===== config.mk =====
export PLATFORM = ihp-sg13g2
export DESIGN_NAME = beep_pattern_gen
export DESIGN_NICKNAME = d
export VERILOG_FILES = /design/src/rtl/beep_pkg.sv /design/src/rtl/tone_gen.sv /design/src/rtl/beep_pattern_gen.sv
export SDC_FILE = /design/constraint.sdc
export NUM_CORES = 1
export LEC_CHECK = 0
export BUFFER_PORTS_ARGS = -buffer_cell sg13g2_buf_2
export CAP_MARGIN = 5
export CORE_UTILIZATION = 54
export DETAILED_ROUTE_END_ITERATION = 7
export HOLD_SLACK_MARGIN = 0.1
export PLACE_DENSITY = 0.76
export REMOVE_ABC_BUFFERS = 1
export SLEW_MARGIN = 40
export SYNTH_ARGS = -nofsm -noshare
export SYNTH_HDL_FRONTEND = slang
export SYNTH_SLANG_ARGS = --single-unit

===== constraint.sdc =====
create_clock -name clk -period 1.4 [get_ports clk]
set_clock_uncertainty 0.05 [all_clocks]
set_input_delay 0.21 -clock clk [delete_from_list [all_inputs] [get_ports clk]]
set_output_delay 0.21 -clock clk [all_outputs]
set_load 0.05 [all_outputs]

===== src/rtl/beep_pkg.sv =====
// Shared types and helpers for the beep cadence generator.
// The state encoding, special rate codes and the rate-to-half-period lookup live here.
package beep_pkg;

  typedef enum logic [1:0] {
    ST_IDLE,
    ST_ON,
    ST_OFF,
    ST_CONT
  } state_t;

  localparam logic [2:0] RATE_OFF  = 3'd0;
  localparam logic [2:0] RATE_CONT = 3'd5;

  // Cadence codes 1..4 select one of four ON/OFF half-period lengths.
  function automatic int half_of(input logic [2:0] rate,
                                 input int h1, input int h2, input int h3, input int h4);
    case (rate)
      3'd1:    return h1;
      3'd2:    return h2;
      3'd3:    return h3;
      default: return h4;
    endcase
  endfunction

endpackage


===== src/rtl/tone_gen.sv =====
// Square-wave tone source: output toggles every TONE_HALF enabled cycles.
// Output is registered; restart or a low enable clears it to 0 on the next edge.
module tone_gen #(
  parameter int CNT_W     = 27,
  parameter int TONE_HALF = 12_500
) (
  input  logic clk,
  input  logic reset,
  input  logic en,
  input  logic restart,
  output logic tone
);

  localparam logic [CNT_W-1:0] TERM = CNT_W'(TONE_HALF - 1);

  logic [CNT_W-1:0] tone_cnt;

  always_ff @(posedge clk) begin
    if (reset || !en || restart) begin
      tone_cnt <= '0;
      tone     <= 1'b0;
    end else if (tone_cnt == TERM) begin
      tone_cnt <= '0;
      tone     <= ~tone;
    end else begin
      tone_cnt <= tone_cnt + CNT_W'(1);
    end
  end

endmodule


===== src/rtl/beep_pattern_gen.sv =====
// Buzzer cadence FSM: gates a tone into ON/OFF beeps or a continuous tone by rate code.
// Outputs are registered and track the state one edge after the request is sampled.
module beep_pattern_gen
  import beep_pkg::*;
#(
  parameter int CNT_W     = 27,
  parameter int HALF_R1   = 12_500_000,
  parameter int HALF_R2   = 8_333_333,
  parameter int HALF_R3   = 6_250_000,
  parameter int HALF_R4   = 2_500_000,
  parameter int TONE_HALF = 12_500
) (
  input  logic       clk,
  input  logic       reset,
  input  logic [2:0] rate_sel,
  input  logic       mute,
  output logic       buzzer_out,
  output logic       beep_active,
  output logic       beep_strobe
);

  state_t           state, state_nxt;
  logic [CNT_W-1:0] phase_cnt, phase_nxt;
  logic [2:0]       cur_rate, rate_nxt;
  logic [2:0]       eff;
  logic [CNT_W-1:0] half_term;
  logic             phase_end;
  logic             tone_en, tone_restart;

  assign eff       = (mute || rate_sel > RATE_CONT || rate_sel == RATE_OFF) ? RATE_OFF : rate_sel;
  assign half_term = CNT_W'(half_of(cur_rate, HALF_R1, HALF_R2, HALF_R3, HALF_R4) - 1);
  assign phase_end = (phase_cnt == half_term);

  always_ff @(posedge clk) begin
    if (reset) begin
      state       <= ST_IDLE;
      phase_cnt   <= '0;
      cur_rate    <= RATE_OFF;
      beep_strobe <= 1'b0;
    end else begin
      state       <= state_nxt;
      phase_cnt   <= phase_nxt;
      cur_rate    <= rate_nxt;
      beep_strobe <= (state_nxt == ST_ON) && (state != ST_ON);
    end
  end

  // A silent request wins everywhere; otherwise cadence changes wait for the OFF terminal count.
  always_comb begin
    state_nxt = state;
    phase_nxt = '0;
    rate_nxt  = cur_rate;
    if (eff == RATE_OFF) begin
      state_nxt = ST_IDLE;
    end else begin
      case (state)
        ST_IDLE, ST_CONT: begin
          if (eff == RATE_CONT) begin
            state_nxt = ST_CONT;
          end else begin
            state_nxt = ST_ON;
            rate_nxt  = eff;
          end
        end
        ST_ON: begin
          if (phase_end) state_nxt = ST_OFF;
          else           phase_nxt = phase_cnt + CNT_W'(1);
        end
        ST_OFF: begin
          if (phase_end) begin
            if (eff == RATE_CONT) begin
              state_nxt = ST_CONT;
            end else begin
              state_nxt = ST_ON;
              rate_nxt  = eff;
            end
          end else begin
            phase_nxt = phase_cnt + CNT_W'(1);
          end
        end
        default: state_nxt = ST_IDLE;
      endcase
    end
  end

  always_comb begin
    beep_active = (state == ST_ON) || (state == ST_CONT);
  end

  assign tone_en      = (state_nxt == ST_ON) || (state_nxt == ST_CONT);
  assign tone_restart = ((state_nxt == ST_ON)   && (state != ST_ON)) ||
                        ((state_nxt == ST_CONT) && (state != ST_CONT));

  tone_gen #(
    .CNT_W    (CNT_W),
    .TONE_HALF(TONE_HALF)
  ) u_tone (
    .clk    (clk),
    .reset  (reset),
    .en     (tone_en),
    .restart(tone_restart),
    .tone   (buzzer_out)
  );

endmodule

== After elaboration in Yosys (flattened, before gate mapping) ==
Cells that the tools add are included.
Widths: inputs -> output; s select.

* Register bits: 61
* Bits of input ports: 6
* Output and inout bits: 3

* Add/sub/neg operators: 3
* Magnitude comparators: 1
* Equal/unequal tests: 14
* Muxes and demuxes: 10
* Bitwise operators: 3
* Reduce and logical (&&, ||, !) cells: 19

{| class="wikitable"
|+ Operators with widths
! kind !! count
|-
| $pmux 24 s3 || 1
|-
| $add 27x1->27 const B || 2
|-
| $eq 27x14->1 const B || 1
|-
| $eq 27x27->1 || 1
|-
| $sub 27x2->27 const B || 1
|-
| $mux 3 || 3
|-
| $mux 2 || 4
|-
| $logic_or 1x1->1 || 7
|-
| $eq 2x2->1 const B || 3
|-
| $eq 3x2->1 const B || 2
|-
| $logic_not 3->1 || 2
|-
| $pmux 2 s3 || 1
|-
| $pmux 3 s2 || 1
|-
| $reduce_or 2->1 || 3
|-
| $eq 2x1->1 const B || 2
|-
| $ne 2x2->1 const B || 2
|-
| $reduce_or 4->1 || 1
|-
| $eq 3x1->1 const B || 1
|-
| $eq 3x3->1 const B || 1
|-
| $gt 3x3->1 const B || 1
|-
| $not 1->1 || 3
|-
| $reduce_and 3->1 || 1
|-
| $logic_and 1x1->1 || 2
|-
| $logic_not 2->1 || 1
|-
| 3 further kinds || 3
|}

== Depth between registers and ports, before layout ==
* Word-level depth: 15
* Depth in mapped cells: 9
* Depth with buffers taken out: 6

== By module ==
A second synthesis with hierarchy kept.

* Cell total of the unflattened synthesis: 386
* Area total of the unflattened synthesis: 6488.3 um^2

{| class="wikitable"
|+ Modules (own cells, without submodules)
! module !! times used !! cells each !! area each (um^2) !! sequential area each (um^2)
|-
| beep_pattern_gen || 1 || 218 || 3483.6 || 1616.6
|-
| tone_gen || 1 || 168 || 3004.6 || 1371.7
|}

== Worst setup path after synthesis ==
Ideal clock, no wire load.

* Kind: reg-to-reg
* Start: register phase_cnt[10]
* End: register cur_rate[2]
* Arrival: 1.385 ns
* Setup slack: -0.156 ns
* Stages on the path, launching flop included: 8
* Path buffers: 1
* Period minus slack after synthesis: 1.556 ns
* Cells stage by stage: dfrbpq_1 > nand4_1 > nor4_2 > a221oi_1 > or4_1 > buf_4 > a221oi_1 > mux2_1

* Cells in the longest elaborated chain, start to end: 3

{| class="wikitable"
|+ RTL lines
! what !! line !! source
|-
| start, declared || beep_pattern_gen.sv:23 || <nowiki>logic [CNT_W-1:0] phase_cnt, phase_nxt;</nowiki>
|-
| start signal, assigned || beep_pattern_gen.sv:42 || <nowiki>phase_cnt <= phase_nxt;</nowiki>
|-
| $eq 27x27->1 || beep_pattern_gen.sv:32 || <nowiki>assign phase_end = (phase_cnt == half_term);</nowiki>
|-
| $ne 2x2->1 (no source line) || n/a ||
|-
| $reduce_and 3->1 (no source line) || n/a ||
|-
| end signal, assigned || beep_pattern_gen.sv:43 || <nowiki>cur_rate <= rate_nxt;</nowiki>
|-
| end, declared || beep_pattern_gen.sv:24 || <nowiki>logic [2:0] cur_rate, rate_nxt;</nowiki>
|}

No other way between the ends.
A chain may end at the register's enable or synchronous reset.

== Worst setup path after layout ==
* Start: register phase_cnt[0]
* End: register phase_cnt[7]

* Cells in the longest elaborated chain, start to end: 2

{| class="wikitable"
|+ RTL lines
! what
|-
| parallel branches: the longest is 2 deep, another holds $add 27x1->27
|}

Several ways; the timed one is not identified.

==> results.toml <==
[place]
port_buffers = 8
place.gp.congestion = 0.436
hpwl_mm = 7.88

[floorplanning]
n_tap_cell = 0
floorplan_die_width_um = 142
floorplan.die.height_um = 142
standard_cell_row_count = 28
die_area_mm2 = 0.0203
coreArea_mm2 = 0.0113
start_util_pct = 55.1
floorplan.io_pins = 9

[drt]
metal4RoutedLength_um = 679
post_drt_via_cell_ratio = 5.75
routed_wire_length_per_instance_um = 21.1
wl_metal3_mm = 3.75
routed_antenna_nets = 0
top_metal_layer_carrying_routed_signals = "Metal4"
drt-pass1-iter-count = 4
iteration_0_drc_markers = 240
drc = 0
detail_route.wirelength_mm = 11.3
route.layer.metal2.wl_mm = 6.86
routed-via-count = 3068

[grt]
global_route.overflow_total = 0
grt_antenna_before_repair = 0
via_count_of_the_first_global_routing_pass = 3021
grt_pass1_wl_mm = 18.3
global_route.usage.total_pct = 8.08
grt_start_max_net_pins = 17

[power_and_ir_drop]
switching_share_pct = 14.8
vdd.ir_drop.worst_mv = 5.09
combPwrFrac_pct = 3.1
seq_power_share_pct = 61.5
clock_power_share_pct = 35.4
internal-power_uw = 3280
netSwitchingPower_uw = 571
static-leakage-power_uw = 0.237
pwr_per_cell_area_mw_per_mm2 = 455

[worst_setup_path]
r2r_slack_ps = -170
worst-endpoint-arrival_ps = 1740
critical_path.max_stage_delay_ps = 260
sort_of_element_at_the_end_of_the_critical_path = "register"
worst_path_maximum_fanout = 8
crit_start = "phase_cnt[0]"
cp-start-kind = "register"
path_type_of_the_worst_setup_path = "register to register"
r2r-start = "phase_cnt[0]"
required_time_reported_for_the_critical_path_endpoint_ps = 1560
timing.critical_path.slowest_stage_cell = "or4_1"
reg2reg_to = "phase_cnt[7]"
ff2ff_path_depth = 9
cell_by_cell_listing_of_the_critical_path = "nand4_1 -> nor4_2 -> a221oi_1 -> or4_1 -> buf_2 -> o21ai_1 -> buf_8 -> buf_16 -> nor2b_2"

[clock_network]
tritoncts = "done"
clock_latency_ps = 330
clockRootBuffer = "buf_4"
clock_sinks = 61
htree_num_levels = 4
numCtsBuffers = 17
clk_path_buf_depth = 2
clkTransAtPathRegs_ps = 30

[yosys]
synth.cell_area_mm2 = 0.00624
ys_warn_count = 1
synth_sequential_area_ratio_pct = 47.9
simple_logic_cell_fraction_of_the_synthesized_area_pct = 31.5
synth_comb_area_leader = "simple AND/OR/NAND/NOR gates"
area_fraction_in_compound_gates_after_synthesis_pct = 3.46
post_synth_mux_area_share_pct = 0.873
synth-xor-area-share_pct = 12.8
mean_cell_area_of_the_mapped_netlist_um2 = 17.4
synthDistinctLibCells = 34
ys.flop_type = "dfrbpq_1"
synthesis.instances = 358
synth-seq-cells = 61

[final_layout]
post_route_cells_drive_above_1_share_pct = 22.1
numnets_final = 539
diodes = 0
final_core_util_pct = 74.8
area_growth_pct = 35.8

[timing]
post-route-period-util_pct = 112
finalHoldViolations = 0
clock.fmax_mhz = 636
finalWorstPathRequiredPeriod_ps = 1570
timing.slew.headroom_pct = 87.6
report.final.slew_viol_count = 0
timing.hold.ws_ps = 116
rsz0062_at_grt = "yes"
fanout_violations = 1
worst_slew_pin_slew_ps = 310
fin_setup_tns_ps = -8440
worst_slack_ps = -172
final-setup-viol-count = 61

[outcome]
failed_checks = "max-fanout violations, negative setup slack"
status = "finished with violations"

[hold_path]
timing.hold.worst.start = "rate_sel[1]"
hold_path_cells = 4
worstHoldPathType = "input pin to register"
timing.hold.worst_endpoint = "cur_rate[1]"

[run]
drv_cap = 0
==> cell usage after synthesis, types with 8 or more instances <==
cell,instances,area share [%]
dfrbpq_1,61,48
nor2_1,39,4.5
xor2_1,34,7.9
nand2_1,28,3.3
nor4_1,28,4.9
nand3_1,22,3.2
xnor2_1,21,4.9
nor4_2,15,5.2
nand4_1,13,2.3
inv_1,10,0.87
nor3_1,8,1.2
==> how the worst max path moves through the flow <==
stage / end / cells past startpoint / slack, ps
2_1_floorplan: u_tone.tone_cnt[19] / 6 / -460
3_3_place_gp: u_tone.tone_cnt[20] / 7 / -130
3_5_place_dp: u_tone.tone_cnt[26] / 7 / -220
4_1_cts: u_tone.tone_cnt[15] / 7 / -150
5_1_grt: phase_cnt[20] / 9 / -290
6_report: phase_cnt[7] / 9 / -170
==> repair_timing <==
action	in CTS	in global routing
setup buffers	6	2
resized for setup	58	6
hold buffers	2	1
hold endpoints to repair	4	1
pin swaps	43	6
endpoints found under the setup margin	61	61
==> layout make-up <==
| class | instances | area [um^2] |
|---|---|---|
| Tie cell | 61 | 443 |
| Clock inverter | 3 | 16.3 |
| Timing Repair Buffer | 111 | 1320 |
| Multi-Input combinational cell | 271 | 3260 |
| Inverter | 10 | 54.4 |
| Sequential cell | 61 | 2990 |
| Clock buffer | 17 | 392 |
| Fill cell | 475 | 2860 |
==> placed cells by master (no fill, tap or decap), types with 13 or more instances in the layout <==
cell	instances
nand4_1	13
nor4_1	17
nand2_1	28
xor2_1	34
buf_1	67
xnor2_1	21
nor2_2	26
inv_1	13
dfrbpq_1	61
nor4_2	26
nor2_1	13
buf_2	23
nand3_1	22
tiehi	61
buf_8	23
==> critical path, delay by kind of cell, from the launching register on <==
family	cells	cell delay (ps)
AND/OR/NAND/NOR	4	650
buffers and inverters	3	360
AO/OA/AOI/OAI	2	190
flip-flops	1	180
==> routing by layer <==
layer	vias up	global-route usage, %
Metal1	1610	-
Metal5	-	0
Metal3	100	10.1
Metal2	1358	23.8
Metal4	0	0
==> metrics by stage <==
stage               total power, uW  area (um^2)  std cells  setup WS, ps
floorplan                      2450         6520        403          -459
global placement               2480         7440        504          -132
detailed placement             2490         7440        504          -224
CTS                            3860         8400        532          -150
global route                   3950         8470        534          -285
finish                         3850         8470        534          -172
==> power by group through the flow <==
| stage | Combinational (uW) | Clock, uW | Sequential (uW) |
|---|---|---|---|
| 2_1_floorplan | 53.0 | 0 | 2400 |
| 3_3_place_gp | 90.5 | 0 | 2390 |
| 3_5_place_dp | 92.6 | 0 | 2390 |
| 4_1_cts | 112 | 1380 | 2370 |
| 5_1_grt | 133 | 1450 | 2370 |
| 6_report | 121 | 1360 | 2370 |
==> cell families (layout without fill, tap and decap cells) <==
family                    count (synthesis)  after routing
AOI/OAI and AO/OA                        20             20
xor gates and xnor gates                 55             55
buffers and inverters                    25            141
DFF                                      61             61
muxes                                     3              3
other                                     1             61
and+or+nand+nor                         193            193
==> sequential cells by signal, indices dropped and copies added (netlist names) <==
signal and count:
cur_rate 3, beep_strobe 1, u_tone.tone 1, state 2, phase_cnt 27, u_tone.tone_cnt 27
(Power assumes the default switching activity.)
